<file path="src/rtl/calc_pkg.sv">
// Shared button indices and entry-FSM state type for the calculator input front end.
package calc_pkg;

    localparam int BTN_CLR = 0;
    localparam int BTN_ADD = 1;
    localparam int BTN_MUL = 2;
    localparam int BTN_DIV = 3;
    localparam int BTN_MOD = 4;
    localparam int NUM_BTN = 5;

    localparam logic [NUM_BTN-1:0] CLR_CMD = NUM_BTN'(1) << BTN_CLR;

    typedef enum logic [1:0] {READY, LOAD, ISSUE, BUSY} in_state_t;

    // Commands that divide by the second operand.
    function automatic logic is_div_op(input logic [NUM_BTN-1:0] op);
        return op[BTN_DIV] | op[BTN_MOD];
    endfunction

endpackage

</file>
<file path="src/rtl/calc_input_ctrl_btn_debounce.sv">
// One push-button: 2-FF synchroniser, stability counter and rising-edge press pulse.
module btn_debounce #(
    parameter int DEBOUNCE_CYCLES = 1_000_000,
    parameter int CNT_W           = 20
) (
    input  logic clk,
    input  logic reset,
    input  logic raw,
    output logic press
);

    localparam logic [CNT_W-1:0] LAST = CNT_W'(DEBOUNCE_CYCLES - 1);

    logic             sync1;
    logic             sync2;
    logic             level;
    logic             level_q;
    logic [CNT_W-1:0] cnt;

    // NOTE: sequential state uses non-blocking assignments so every register samples pre-edge values.
    always_ff @(posedge clk) begin
        if (reset) begin
            sync1   <= 1'b0;
            sync2   <= 1'b0;
            level   <= 1'b0;
            level_q <= 1'b0;
            cnt     <= '0;
            press   <= 1'b0;
        end else begin
            sync1   <= raw;
            sync2   <= sync1;
            level_q <= level;
            press   <= level & ~level_q;
            // The counter only runs while the input disagrees with the accepted level.
            if (sync2 != level) begin
                if (cnt >= LAST) begin
                    level <= ~level;
                    cnt   <= '0;
                end else begin
                    cnt <= cnt + 1'b1;
                end
            end else begin
                cnt <= '0;
            end
        end
    end

endmodule

</file>
<file path="src/rtl/calc_input_ctrl.sv">
// Calculator front end: debounced buttons, operand capture and one-hot command pulses.
// Optional divide-by-zero guard enabled by defining DIV_GUARD_EN.
module calc_input_ctrl
    import calc_pkg::*;
#(
    parameter int DEBOUNCE_CYCLES = 1_000_000,
    parameter int CNT_W           = 20
) (
    input  logic                clk,
    input  logic                reset,
    input  logic [NUM_BTN-1:0]  btn_raw,
    input  logic [15:0]         sw,
    output logic [NUM_BTN-1:0]  buttons,
    output logic signed [7:0]   first,
    output logic signed [7:0]   second,
    output logic                busy,
    output logic                err
);

    logic [NUM_BTN-1:0] press;
    logic [NUM_BTN-1:0] op_press;
    logic [NUM_BTN-1:0] op;
    logic [NUM_BTN-1:0] op_d;
    logic [NUM_BTN-1:0] buttons_d;
    logic signed [7:0]  first_d;
    logic signed [7:0]  second_d;
    logic               busy_d;
    logic               err_d;
    in_state_t          state;
    in_state_t          state_d;

    for (genvar i = 0; i < NUM_BTN; i++) begin : g_btn
        btn_debounce #(
            .DEBOUNCE_CYCLES(DEBOUNCE_CYCLES),
            .CNT_W          (CNT_W)
        ) u_debounce (
            .clk  (clk),
            .reset(reset),
            .raw  (btn_raw[i]),
            .press(press[i])
        );
    end

    assign op_press = press & ~CLR_CMD;

    // NOTE: every signal driven here gets a default first so no latch is inferred.
    always_comb begin
        state_d   = state;
        op_d      = op;
        buttons_d = '0;
        first_d   = first;
        second_d  = second;
        busy_d    = busy;
        err_d     = err;
        if (press[BTN_CLR]) begin
            // Clear wins in every state and drops any pending op.
            buttons_d = CLR_CMD;
            busy_d    = 1'b0;
            err_d     = 1'b0;
            state_d   = READY;
        end else begin
            case (state)
                READY: begin
                    if ($onehot(op_press)) begin
                        op_d    = op_press;
                        state_d = LOAD;
                    end
                end
                LOAD: begin
                    first_d  = sw[15:8];
                    second_d = sw[7:0];
                    busy_d   = 1'b1;
                    state_d  = ISSUE;
`ifdef DIV_GUARD_EN
                    if (is_div_op(op) && sw[7:0] == 8'd0) begin
                        err_d   = 1'b1;
                        state_d = BUSY;
                    end
`endif
                end
                ISSUE: begin
                    buttons_d = op;
                    state_d   = BUSY;
                end
                BUSY:    state_d = BUSY;
                default: state_d = READY;
            endcase
        end
    end

    always_ff @(posedge clk) begin
        if (reset) begin
            state   <= READY;
            op      <= '0;
            buttons <= '0;
            first   <= '0;
            second  <= '0;
            busy    <= 1'b0;
            err     <= 1'b0;
        end else begin
            state   <= state_d;
            op      <= op_d;
            buttons <= buttons_d;
            first   <= first_d;
            second  <= second_d;
            busy    <= busy_d;
            err     <= err_d;
        end
    end

endmodule

</file>
<file path="config.mk">
export PLATFORM = asap7
export DESIGN_NAME = calc_input_ctrl
export DESIGN_NICKNAME = d
export VERILOG_FILES = /design/src/rtl/calc_pkg.sv /design/src/rtl/calc_input_ctrl_btn_debounce.sv /design/src/rtl/calc_input_ctrl.sv
export SDC_FILE = /design/constraint.sdc
export NUM_CORES = 1
export LEC_CHECK = 0
export BUFFER_PORTS_ARGS = -buffer_cell BUFx2_ASAP7_75t_R
export CAP_MARGIN = 0
export CORE_UTILIZATION = 50
export CORNER = BC
export DETAILED_ROUTE_END_ITERATION = 16
export PLACE_DENSITY = 0.7
export SKIP_CTS_REPAIR_TIMING = 1
export SYNTH_ARGS = -nofsm -noshare
export SYNTH_HDL_FRONTEND = slang
export SYNTH_SLANG_ARGS = --single-unit
</file>
<file path="constraint.sdc">
# times in ps, capacitances in fF
create_clock -name clk -period 280 [get_ports clk]
set_clock_uncertainty 15 [all_clocks]
set_input_delay 14 -clock clk [delete_from_list [all_inputs] [get_ports clk]]
set_output_delay 14 -clock clk [all_outputs]
set_load 2 [all_outputs]
</file>
<file path="asap7_excerpts/config.mk">
# Some lines of asap7/config.mk
# A value set with ?= is a default, which the design's own settings replace.
export DONT_USE_CELLS          = *x1p*_ASAP7* *xp*_ASAP7*
export DONT_USE_CELLS          += SDF* ICG*
export IO_PLACER_H             ?= M4
export IO_PLACER_V             ?= M5
export PLACE_DENSITY ?= 0.60
export MIN_ROUTING_LAYER       ?= M2
export MIN_CLK_ROUTING_LAYER   ?= M4
export MAX_ROUTING_LAYER       ?= M7
</file>
<file path="asap7_excerpts/tech.lef">
# Some lines of asap7/lef/asap7_tech_1x_201209.lef
LAYER M2
  TYPE ROUTING ;
  DIRECTION HORIZONTAL ;
  WIDTH 0.018 ;
  PITCH 0.045 0.036 ;
END M2
LAYER M3
  TYPE ROUTING ;
  DIRECTION VERTICAL ;
  PITCH 0.036 ;
  WIDTH 0.018 ;
END M3
LAYER M4
  TYPE ROUTING ;
  DIRECTION HORIZONTAL ;
  PITCH 0.048 ;
  WIDTH 0.024 ;
END M4
LAYER M5
  TYPE ROUTING ;
  DIRECTION VERTICAL ;
  PITCH 0.048 ;
  WIDTH 0.024 ;
END M5
LAYER M6
  TYPE ROUTING ;
  DIRECTION HORIZONTAL ;
  PITCH 0.064 ;
  WIDTH 0.032 ;
END M6
LAYER M7
  TYPE ROUTING ;
  DIRECTION VERTICAL ;
  PITCH 0.064 ;
  WIDTH 0.032 ;
  TYPE ROUTING ;
  DIRECTION VERTICAL ;
END M7
# Some lines of asap7/lef/asap7sc7p5t_28_R_1x_220121a.lef
SITE asap7sc7p5t
  CLASS CORE ;
  SIZE 0.054 BY 0.270 ;
END asap7sc7p5t
</file>
<file path="asap7_excerpts/setRC.tcl">
# Some lines of asap7/setRC.tcl
# Resistance in kohm and capacitance in fF, per um of wire. Final timing uses extracted values instead.
set_layer_rc -layer M2 -resistance 4.62311E-02 -capacitance 1.84542E-01
set_layer_rc -layer M3 -resistance 3.63251E-02 -capacitance 1.53955E-01
set_layer_rc -layer M4 -resistance 2.03083E-02 -capacitance 1.89434E-01
set_layer_rc -layer M5 -resistance 1.93005E-02 -capacitance 1.71593E-01
set_layer_rc -layer M6 -resistance 1.18619E-02 -capacitance 1.76146E-01
set_layer_rc -layer M7 -resistance 1.25311E-02 -capacitance 1.47030E-01
set_wire_rc -signal -resistance 3.23151E-02 -capacitance 1.73323E-01
set_wire_rc -clock -resistance 5.13971E-02 -capacitance 1.44549E-01
</file>
<file path="asap7_excerpts/cells.lib">
/* Excerpt of the cell library that the flow read, with its values unchanged. It holds, for a
   selection of cell families, the type with the most total area after synthesis of run 1. Some
   cells of the worst setup path after layout of run 1 are included. Some of that path's arcs have
   their delay table, with only the index points near the path's slews and loads. The other tables
   are samples, cut to their first index points. Units and nominal conditions, the same in each
   file, are given once. Other cells, attributes and tables are omitted. */
/* asap7/lib/NLDM/asap7sc7p5t_SIMPLE_RVT_FF_nldm_211120.lib.gz */
library (asap7sc7p5t_SIMPLE_RVT_FF_nldm_250407) {
  delay_model : table_lookup;
  capacitive_load_unit (1,ff);
  leakage_power_unit : "1pW";
  time_unit : "1ps";
  voltage_unit : "1V";
  nom_temperature : 0;
  nom_voltage : 0.77;
  operating_conditions (FF_0.77_0) {
    process : 1;
    temperature : 0;
    voltage : 0.77;
  }
  lu_table_template (delay_template_7x7) {
    variable_1 : input_net_transition;
    variable_2 : total_output_net_capacitance;
  }
  power_lut_template (power_template_7x7) {
    variable_1 : input_transition_time;
    variable_2 : total_output_net_capacitance;
  }
  cell (AND2x4_ASAP7_75t_R) {
    area : 0.1458;
    pin (Y) {
      direction : output;
      function : "(A * B)";
      timing () {
        related_pin : "B";
        timing_sense : positive_unate;
        timing_type : combinational;
        cell_rise (delay_template_7x7) {
          index_1 ("5, 10");
          index_2 ("2.88, 5.76, 11.52");
          values ( \
            "14.0492, 16.5452, 20.8609", \
            "15.5063, 17.9984, 22.314" \
          );
        }
      }
    }
    pin (A) {
      direction : input;
      capacitance : 1.12829;
      rise_capacitance : 1.12829;
      fall_capacitance : 1.10568;
    }
    pin (B) {
      direction : input;
      capacitance : 1.0873;
      rise_capacitance : 1.08537;
      fall_capacitance : 1.0873;
    }
  }
  cell (AND3x1_ASAP7_75t_R) {
    area : 0.08748;
    cell_leakage_power : 64.4823;
    leakage_power () {
      value : 64.4823;
    }
    pin (Y) {
      direction : output;
      function : "(A * B * C)";
    }
    pin (A) {
      direction : input;
      capacitance : 0.653322;
      rise_capacitance : 0.652422;
      fall_capacitance : 0.653322;
    }
    pin (B) {
      direction : input;
      capacitance : 0.612447;
      rise_capacitance : 0.612447;
      fall_capacitance : 0.601276;
    }
    pin (C) {
      direction : input;
      capacitance : 0.645417;
      rise_capacitance : 0.645417;
      fall_capacitance : 0.633478;
    }
  }
  cell (NAND2x1_ASAP7_75t_R) {
    area : 0.08748;
    cell_leakage_power : 73.0228;
    leakage_power () {
      value : 73.0228;
    }
    pin (Y) {
      direction : output;
      function : "(!A) + (!B)";
      internal_power () {
        related_pin : "B";
        rise_power (power_template_7x7) {
          index_1 ("5, 10");
          index_2 ("0.72, 1.44, 2.88");
          values ( \
            "0.258992, 0.283162, 0.305277", \
            "0.236216, 0.257186, 0.281577" \
          );
        }
      }
    }
    pin (A) {
      direction : input;
      capacitance : 1.07898;
      rise_capacitance : 1.07898;
      fall_capacitance : 1.04531;
    }
    pin (B) {
      direction : input;
      capacitance : 1.08055;
      rise_capacitance : 1.07894;
      fall_capacitance : 1.08055;
    }
  }
  cell (OR5x2_ASAP7_75t_R) {
    area : 0.13122;
    pin (Y) {
      direction : output;
      function : "(A) + (B) + (C) + (D) + (E)";
      timing () {
        related_pin : "A";
        timing_sense : positive_unate;
        timing_type : combinational;
        cell_fall (delay_template_7x7) {
          index_1 ("10, 20, 40");
          index_2 ("2.88, 5.76");
          values ( \
            "36.7561, 42.4899", \
            "39.184, 44.9152", \
            "44.5861, 50.3027" \
          );
        }
      }
    }
    pin (A) {
      direction : input;
      capacitance : 0.567263;
      rise_capacitance : 0.567263;
      fall_capacitance : 0.565762;
    }
    pin (B) {
      direction : input;
      capacitance : 0.522543;
      rise_capacitance : 0.511176;
      fall_capacitance : 0.522543;
    }
    pin (C) {
      direction : input;
      capacitance : 0.520554;
      rise_capacitance : 0.508496;
      fall_capacitance : 0.520554;
    }
    pin (D) {
      direction : input;
      capacitance : 0.52043;
      rise_capacitance : 0.507623;
      fall_capacitance : 0.52043;
    }
    pin (E) {
      direction : input;
      capacitance : 0.562403;
      rise_capacitance : 0.54886;
      fall_capacitance : 0.562403;
    }
  }
  cell (XOR2x2_ASAP7_75t_R) {
    area : 0.16038;
    cell_leakage_power : 157.72;
    leakage_power () {
      value : 157.72;
    }
    pin (Y) {
      direction : output;
      function : "(A * !B) + (!A * B)";
      timing () {
        related_pin : "B";
        timing_sense : non_unate;
        timing_type : combinational;
        cell_rise (delay_template_7x7) {
          index_1 ("20, 40");
          index_2 ("1.44, 2.88");
          values ( \
            "28.3523, 30.9757", \
            "32.7811, 35.3928" \
          );
        }
      }
    }
    pin (A) {
      direction : input;
      capacitance : 0.995826;
      rise_capacitance : 0.918719;
      fall_capacitance : 0.995826;
    }
    pin (B) {
      direction : input;
      capacitance : 1.08174;
      rise_capacitance : 1.08174;
      fall_capacitance : 1.0752;
    }
  }
}
/* asap7/lib/NLDM/asap7sc7p5t_SEQ_RVT_FF_nldm_220123.lib */
library (asap7sc7p5t_SEQ_RVT_FF_nldm_220123) {
  lu_table_template (delay_template_7x7) {
    variable_1 : input_net_transition;
    variable_2 : total_output_net_capacitance;
  }
  power_lut_template (passive_power_template_7x1) {
    variable_1 : input_transition_time;
  }
  cell (DFFHQNx1_ASAP7_75t_R) {
    area : 0.2916;
    leakage_power () {
      value : 150.698;
    }
    pin (QN) {
      direction : output;
      function : "IQN";
      timing () {
        related_pin : "CLK";
        timing_sense : non_unate;
        timing_type : rising_edge;
        cell_fall (delay_template_7x7) {
          index_1 ("10, 20");
          index_2 ("1.44, 2.88, 5.76, 11.52");
          values ( \
            "37.3171, 43.095, 51.954, 66.7169", \
            "40.0331, 45.8049, 54.6668, 69.46" \
          );
        }
      }
    }
    pin (CLK) {
      direction : input;
      capacitance : 0.52201;
      rise_capacitance : 0.517449;
      fall_capacitance : 0.52201;
      internal_power () {
        when : "(!D * !QN)";
        fall_power (passive_power_template_7x1) {
          index_1 ("5, 10");
          values ( \
            "0.729938, 0.724046" \
          );
        }
      }
    }
    pin (D) {
      direction : input;
      capacitance : 0.62135;
      rise_capacitance : 0.62135;
      fall_capacitance : 0.619256;
    }
    ff (IQN,IQNN) {
      clocked_on : "CLK";
      next_state : "!D";
    }
  }
}
</file>
## The excerpt's cells in the synthesized netlist of run 1

Cells by type:

| library cell | number | total area (µm²) |
|---|---|---|
| DFFHQNx1 | 153 | 44.615 |
| NAND2x1 | 86 | 7.523 |
| AND3x1 | 78 | 6.823 |
| XOR2x2 | 22 | 3.528 |
| OR5x2 | 2 | 0.262 |
| AND2x4 | 1 | 0.146 |
| other types (27) | 307 | 28.810 |
| all cells | 649 | 91.708 |

## Slew, load and delay along the final worst setup path of run 1

Loads are pin plus wire capacitance. Wire resistance can move a delay away from a plain table lookup.

| launch | value |
|---|---|
| path type | register to register |
| launch clock arrival | 62.5 ps |

Arcs:

| library cell | pins | edge in and out | wire delay to the input (ps) | input slew (ps) | load capacitance (fF) | cell delay (ps) | output arrival (ps) |
|---|---|---|---|---|---|---|---|
| DFFHQNx1 | CLK to QN | rise to fall | 0.0 | 11.9 | 4.35 | 48.0 | 110.5 |
| OR5x2 | A to Y | fall to fall | 0.3 | 33.1 | 4.77 | 46.3 | 157.1 |
| OR5x2 | D to Y | fall to fall | 0.4 | 24.2 | 5.35 | 49.6 | 207.2 |
| OR5x1 | E to Y | fall to fall | 0.7 | 25.7 | 3.18 | 43.5 | 251.4 |
| XOR2x2 | B to Y | fall to rise | 0.3 | 25.1 | 1.22 | 29.0 | 280.8 |
| AND2x4 | B to Y | rise to rise | 0.1 | 8.5 | 0.70 | 13.2 | 294.1 |

| end of the path | value |
|---|---|
| arrival | 294.1 ps |
| required time | 318.8 ps |
| path slack | 24.7 ps |

==> results.toml, run 1 <==
[power_and_ir_drop]
max-vdd-ir-drop_v = 0.006679
power_mw = 1.716
p_per_area_nw_per_um2 = 15740
p_leak_nw = 69.22

[route]
wl_m2_um = 608
ant_nets = 0
drc = 0
wl_um = 1436
route.m4.wl_um = 70
num_vias = 5857
vias_per_cell = 6.530
drt-initial-drc-count = 166
wl_per_cell_um = 1.601
dr.pass1.iters = 4
highest_layer = "M5"
wl_m3_um = 731

[sta]
layout_min_cycle_time_ps = 255.3
setup_tns_ps = 0
slew_headroom = 0.6859
worst_pin_slew_ps = 100.5
fmax_mhz = 3916
final-max-slew-violation-count = 0
finalHoldViolations = 0
final-setup-viol-count = 0
rsz0062_at_grt = "false"
min_period_over_period = 0.9119

[die]
boundaryPins = 46
row_count = 49
initial_core_util = 0.5135
dieHeight_um = 15.54
die_w_um = 15.54
fp.dieArea_um2 = 241.6
core_um2 = 178.6

[grt]
first_global_vias = 5185
grt_max_degree = 33
track_usage = 0.06760
grt_remaining_overflow = 0
grt_pass1_wl_um = 2237

[place]
portBuffers = 44
place.gp.congestion = 0.5262
hpwl_um = 908.6

[synth]
syn-instance-count = 649
yosysSeqAreaShare = 0.4865
synthesis.nets = 672
yosysWarnings = 1
synth_flop_cell = "DFFHQNx1"
syn_area_per_cell_um2 = 0.1413
synth.distinct_cells = 33
syn_area_um2 = 91.71
ys_async_sr_fraction = 0
ys_ff_latch = 153

[outcome]
outcome = "finished clean"

[cells_and_area]
antennaDiodeCount = 0
area_growth_pct = 18.90
layout_common_cells = "153 x DFFHQNx1, 139 x BUFx2, 86 x NAND2x1, 78 x AND3x1, 37 x INVx1"
drive_above_1_share = 0.3880
nets = 809
final_common_cell = "DFFHQNx1"

[setup_path]
cp-start-kind = "register"
endpoint_kind = "register"
critical_path_class = "reg2reg"
critPathArrivalTime_ps = 294
required_ps = 319
reg2reg_slack_ps = 25
path_max_fanout = 7

[clock_network]
clkTransAtPathRegs_ps = 12
cts_tree = "done"
numCtsBuffers = 17
clock_path_buffers = 2
clock_sinks = 153
root_buffer = "BUFx4"
worstSkewPairLatency_ps = 63
cts.htree.levels = 4

[hold_path]
hp-class = "in2reg"

[flow_run]
cap_violations = 0
-- final cells by class --
| class | count | area (um^2) |
|---|---|---|
| fillers | 801 | 69.56 |
| flip-flops and latches | 153 | 44.61 |
| multi-input cells | 430 | 43.30 |
| repair buffers | 146 | 10.83 |
| clock buffers | 22 | 4.622 |
| well taps | 98 | 2.858 |
| inverters | 37 | 1.618 |
| clock inverters | 10 | 1.152 |
| tie cells | 1 | 0.04374 |
-- worst paths after layout --
path	depth (start not counted)	endpoint	startpoint
worst max-delay path	5	g_btn[4].u_debounce.cnt[16]	g_btn[4].u_debounce.cnt[0]
worst min-delay path	6	first[7]	sw[15]
worst max register to register	5	g_btn[4].u_debounce.cnt[16]	g_btn[4].u_debounce.cnt[0]
worst min register to register	1	g_btn[1].u_debounce.sync2	g_btn[1].u_debounce.sync1
-- flip-flops by register name, summed over array words and instances (netlist names) --
signal,count
busy,1
buttons,5
first,8
g_btn.u_debounce.cnt,100
g_btn.u_debounce.level,5
g_btn.u_debounce.level_q,5
g_btn.u_debounce.press,5
g_btn.u_debounce.sync1,5
g_btn.u_debounce.sync2,5
op,4
second,8
state,2
-- synth_stat cells, types with 3 or more instances --
master	number	area (um^2)
DFFHQNx1	153	44.61
XOR2x2	22	3.528
BUFx2	24	1.750
OR5x1	12	1.400
OAI21x1	20	2.333
INVx1	37	1.618
AND5x1	4	0.4666
AND2x2	33	2.887
OR2x4	3	0.3499
OR3x1	34	2.974
NOR3x1	4	0.6415
NAND2x1	86	7.523
BUFx3	3	0.2624
AND3x1	78	6.823
OR4x1	26	2.654
OA21x2	5	0.5103
AND4x1	5	0.5103
OA211x2	30	3.499
NOR2x1	17	1.487
AO21x1	8	0.6998
OR2x2	26	2.274
-- per-stage QoR --
stage          std cells  hold WS (ps)  utilization  setup slack (ps)  instance area (um^2)
6_report             897         5.461       0.6105             24.65                 109.0
5_1_grt              897         3.035       0.6105             17.42                 109.0
4_1_cts              804        -53.83       0.5726             25.45                 102.3
3_5_place_dp         772         12.91       0.5402             23.21                 96.49
3_3_place_gp         772         13.30       0.5402             26.27                 96.49
2_1_floorplan        649         1.153            -             31.00                 91.71
-- cell families after synthesis --
| group | synth area share |
|---|---|
| AND/OR/NAND/NOR | 0.3413 |
| flip-flops | 0.4865 |
| AO/OA/AOI/OAI | 0.09237 |
| buffers and inverters | 0.04086 |
| XOR/XNOR | 0.03847 |
| other | 0.0004769 |
-- critical path: stages (launching register included) --
cell and delay (ps):
DFFHQNx1 48, OR5x2 46, OR5x2 50, OR5x1 44
XOR2x2 29, AND2x4 13
-- layer usage --
layer,vias up,global-route usage
M2,3158,0.1540
M5,0,0.01965
M3,153,0.1313
M6,0,0
M1,2515,-
M7,-,0
M4,31,0.02586
-- power breakdown --
group,internal (mW),leakage [nW],switching (mW)
sequential,0.828,25.2,0.00286
combinational,0.0300,38.8,0.0187
clock,0.490,5.17,0.347
total,1.35,69.2,0.369
Note: power is estimated with default switching activity, not from simulation.
==> run 2: changes to the inputs <==
Settings changed: CELL_PAD_IN_SITES_DETAIL_PLACEMENT set to 0, CELL_PAD_IN_SITES_GLOBAL_PLACEMENT set to 1, CORE_UTILIZATION 50 to 49, PLACE_DENSITY 0.7 to not set, PLACE_DENSITY_LB_ADDON set to 0.1.
==> results.toml, run 2 (same netlist as run 1, synthesis figures left out) <==
[setup_path]
required_ps = 316
critPathArrivalTime_ps = 291
r2r_end = "g_btn[4].u_debounce.cnt[16]"
rr_worst_depth = 5
endpoint_kind = "register"
crit_end = "g_btn[4].u_debounce.cnt[16]"
path_max_fanout = 7
cp-start-kind = "register"
crit_start = "g_btn[4].u_debounce.cnt[1]"
r2r_start = "g_btn[4].u_debounce.cnt[1]"
reg2reg_slack_ps = 25
critical_path_class = "reg2reg"

[hold_path]
hp-class = "in2reg"

[clock_network]
clkTransAtPathRegs_ps = 13
root_buffer = "BUFx4"
cts.htree.levels = 4
numCtsBuffers = 17
cts_tree = "done"
clock_sinks = 153
worstSkewPairLatency_ps = 61
clock_path_buffers = 2

[cells_and_area]
fillers = 895
final_cell_area_um2 = 108.3
nets = 809
regMostFlops = "g_btn.u_debounce.cnt"
reg.largest.list = "g_btn.u_debounce.cnt x100, first x8, second x8"
antennaDiodeCount = 0
area_growth_pct = 18.06
final_util = 0.5894
final_common_cell = "DFFHQNx1"
drive_above_1_share = 0.3857
largest_register_ffs = 100
layout_common_cells = "153 x DFFHQNx1, 138 x BUFx2, 86 x NAND2x1, 78 x AND3x1, 37 x INVx1"
fin_cells = 896

[die]
dieHeight_um = 15.68
boundaryPins = 46
core_um2 = 183.7
die_w_um = 15.68
fp.dieArea_um2 = 245.9
initial_core_util = 0.4992
row_count = 50

[sta]
setup_tns_ps = 0
final-setup-viol-count = 0
hold_slack_ps = 6.739
worst_pin_slew_ps = 97.55
rsz0062_at_grt = "false"
setup_ws_ps = 25.21
slew_headroom = 0.6952
layout_min_cycle_time_ps = 254.8
final-max-slew-violation-count = 0
min_period_over_period = 0.9100
finalHoldViolations = 0
fmax_mhz = 3925

[place]
place.gp.congestion = 0.5374
hpwl_um = 894.1
dp.cells = 774
dpl_worst_slack_ps = 24.67
place_area_um2 = 96.49
portBuffers = 44

[grt]
track_usage = 0.06507
first_global_vias = 5114
grt_pass1_wl_um = 2177
grt_max_degree = 33
grt_remaining_overflow = 0

[route]
wl_um = 1382
num_vias = 5863
vias_per_cell = 6.544
drc = 0
ant_nets = 0
drt-initial-drc-count = 156
wl_per_cell_um = 1.542
dr.pass1.iters = 4

[power_and_ir_drop]
p_int_mw = 1.321
p_leak_nw = 68.63
pwr-share-clk = 0.467
p_seq_frac = 0.504
p_comb_frac = 0.029
p_per_area_nw_per_um2 = 15240
max-vdd-ir-drop_v = 0.004326
power_switching_mw = 0.3287
power_mw = 1.650
p_sw_frac = 0.1992

[outcome]
outcome = "finished clean"

[flow_run]
cap_violations = 0
## run 2: cell count changes in the layout (fill, tap and decap cells not counted)
cell	delta
BUFx24	-2
CKINVDCx5p33	-1
BUFx4f	+2
BUFx2	-1
INVx5	-2
BUFx12	+3
INVx6	-2
BUFx6f	-1
BUFx3	+1
## run 2: worst min path at each step
stage / startpoint / end / slack (ps) / cells past startpoint
after floorplan: btn_raw[0] / g_btn[0].u_debounce.sync1 / 1 / 1
after global placement: btn_raw[2] / g_btn[2].u_debounce.sync1 / 13 / 2
after detailed placement: btn_raw[2] / g_btn[2].u_debounce.sync1 / 13 / 2
after CTS: btn_raw[2] / g_btn[2].u_debounce.sync1 / -54 / 2
after global routing: sw[6] / second[6] / 3 / 6
final: sw[3] / second[3] / 7 / 6
## run 2: area by class of cell
class / count / area, um^2 / share of cell area
clock buffer: 24 / 4.607 / 0.04255
clock inverter: 5 / 0.3937 / 0.003636
inverter: 37 / 1.618 / 0.01495
multi-input combinational: 430 / 43.30 / 0.3999
sequential: 153 / 44.61 / 0.4121
tap: 100 / 2.916 / 0.02693
tie: 1 / 0.04374 / 0.0004040
timing repair buffer: 146 / 10.77 / 0.09952
## run 2: critical path, cell delays in order, from the launching register on
cell      delay (ps)
DFFHQNx1          46
OR5x2             47
OR5x2             50
OR5x1             43
XOR2x2            29
AND2x4            13
## run 2: metal layers
metal	track usage	wire [um]	vias to the layer above
M7	0	0	-
M1	-	-	2512
M4	0.02197	83	32
M5	0.02050	25	0
M2	0.1518	592	3138
M6	0	0	0
M3	0.1243	680	181
## run 2: power by group through the flow
stage	sequential (mW)	combinational [mW]	clock, mW
final	0.831	0.0484	0.770
after detailed placement	0.857	0.0247	0
after global routing	0.830	0.0507	0.807
after CTS	0.831	0.0248	0.783
after global placement	0.856	0.0246	0
after floorplan	0.856	0.0177	0
==> run 3: changes to the inputs <==
Settings changed: REMOVE_ABC_BUFFERS set to 1.
==> results.toml, run 3 (same netlist as run 1, synthesis figures left out) <==
[power_and_ir_drop]
p_per_area_nw_per_um2 = 15890
max-vdd-ir-drop_v = 0.005304
p_leak_nw = 69.37
power_mw = 1.733

[cells_and_area]
fin_cells = 899
regMostFlops = "g_btn.u_debounce.cnt"
fillers = 900
final_util = 0.5937
final_common_cell = "DFFHQNx1"
nets = 809
reg.largest.list = "g_btn.u_debounce.cnt x100, first x8, second x8"
antennaDiodeCount = 0
drive_above_1_share = 0.3880
layout_common_cells = "153 x DFFHQNx1, 139 x BUFx2, 86 x NAND2x1, 78 x AND3x1, 37 x INVx1"
largest_register_ffs = 100
area_growth_pct = 18.92
final_cell_area_um2 = 109.1

[sta]
finalHoldViolations = 0
slew_headroom = 0.6886
fmax_mhz = 3895
worst_pin_slew_ps = 99.66
setup_tns_ps = 0
rsz0062_at_grt = "false"
final-max-slew-violation-count = 0
min_period_over_period = 0.9169
setup_ws_ps = 23.25
final-setup-viol-count = 0
hold_slack_ps = 5.138
layout_min_cycle_time_ps = 256.7

[clock_network]
worstSkewPairLatency_ps = 61
clock_sinks = 153
cts_tree = "done"
numCtsBuffers = 17
cts.htree.levels = 4
clkTransAtPathRegs_ps = 12
root_buffer = "BUFx4"
clock_path_buffers = 2

[hold_path]
hp-class = "in2reg"
whs_path_depth = 6
hold_path_startpoint = "reset"

[route]
wl_per_cell_um = 1.525
wl_um = 1371
drc = 0
vias_per_cell = 6.485
drt-initial-drc-count = 120
num_vias = 5830
ant_nets = 0
dr.pass1.iters = 4

[place]
dpl_worst_slack_ps = 23.47
hpwl_um = 875.8
place.gp.congestion = 0.5291
portBuffers = 44
place_area_um2 = 96.55
dp.cells = 774

[setup_path]
rr_worst_depth = 5
endpoint_kind = "register"
critPathArrivalTime_ps = 293
path_max_fanout = 10
cp-start-kind = "register"
critical_path_class = "reg2reg"
crit_start = "g_btn[1].u_debounce.cnt[1]"
r2r_start = "g_btn[1].u_debounce.cnt[1]"
required_ps = 316

[grt]
grt_pass1_wl_um = 2166
track_usage = 0.06477
grt_remaining_overflow = 0
first_global_vias = 5100
grt_max_degree = 27

[die]
dieHeight_um = 15.68
core_um2 = 183.7
fp.dieArea_um2 = 245.9
die_w_um = 15.68
initial_core_util = 0.4992
row_count = 50
boundaryPins = 46

[outcome]
outcome = "finished clean"

[flow_run]
cap_violations = 0
[run 3: power breakdown]
group	switching [mW]	leakage, nW	internal, mW	total, mW
Combinational	0.0190	38.9	0.0302	0.0492
Sequential	0.00249	25.2	0.828	0.831
Clock	0.310	5.28	0.543	0.853
Total	0.332	69.4	1.40	1.73
[run 3: final timing paths]
check | to | slack (ps)
max | g_btn[1].u_debounce.cnt[18] | 23
min | g_btn[3].u_debounce.level_q | 5
max reg2reg | g_btn[1].u_debounce.cnt[18] | 23
min reg2reg | g_btn[0].u_debounce.sync2 | 15
[run 3: layout make-up]
type | instances | area (um^2) | share of cell area
flip-flops and latches | 153 | 44.61 | 0.4091
inverters | 37 | 1.618 | 0.01484
clock inverters | 2 | 0.1458 | 0.001337
clock buffers | 30 | 5.584 | 0.05120
tie cells | 1 | 0.04374 | 0.0004011
well taps | 100 | 2.916 | 0.02674
repair buffers | 146 | 10.83 | 0.09933
multi-input cells | 430 | 43.30 | 0.3971
[run 3: worst max-delay path, cell delays in order (launching register included)]
cell and delay (ps):
DFFHQNx1 46, OR5x1 56, OR4x1 48, OR4x1 38
XOR2x2 27, AND2x2 14
[run 3: per-layer routing]
metal / vias to the layer above / GRT usage / wire length [um]
M1: 2515 / - / -
M2: 3113 / 0.1565 / 607
M3: 168 / 0.1162 / 654
M4: 34 / 0.01988 / 71
M5: 0 / 0.02650 / 37
M6: 0 / 0 / 0
M7: - / 0 / 0
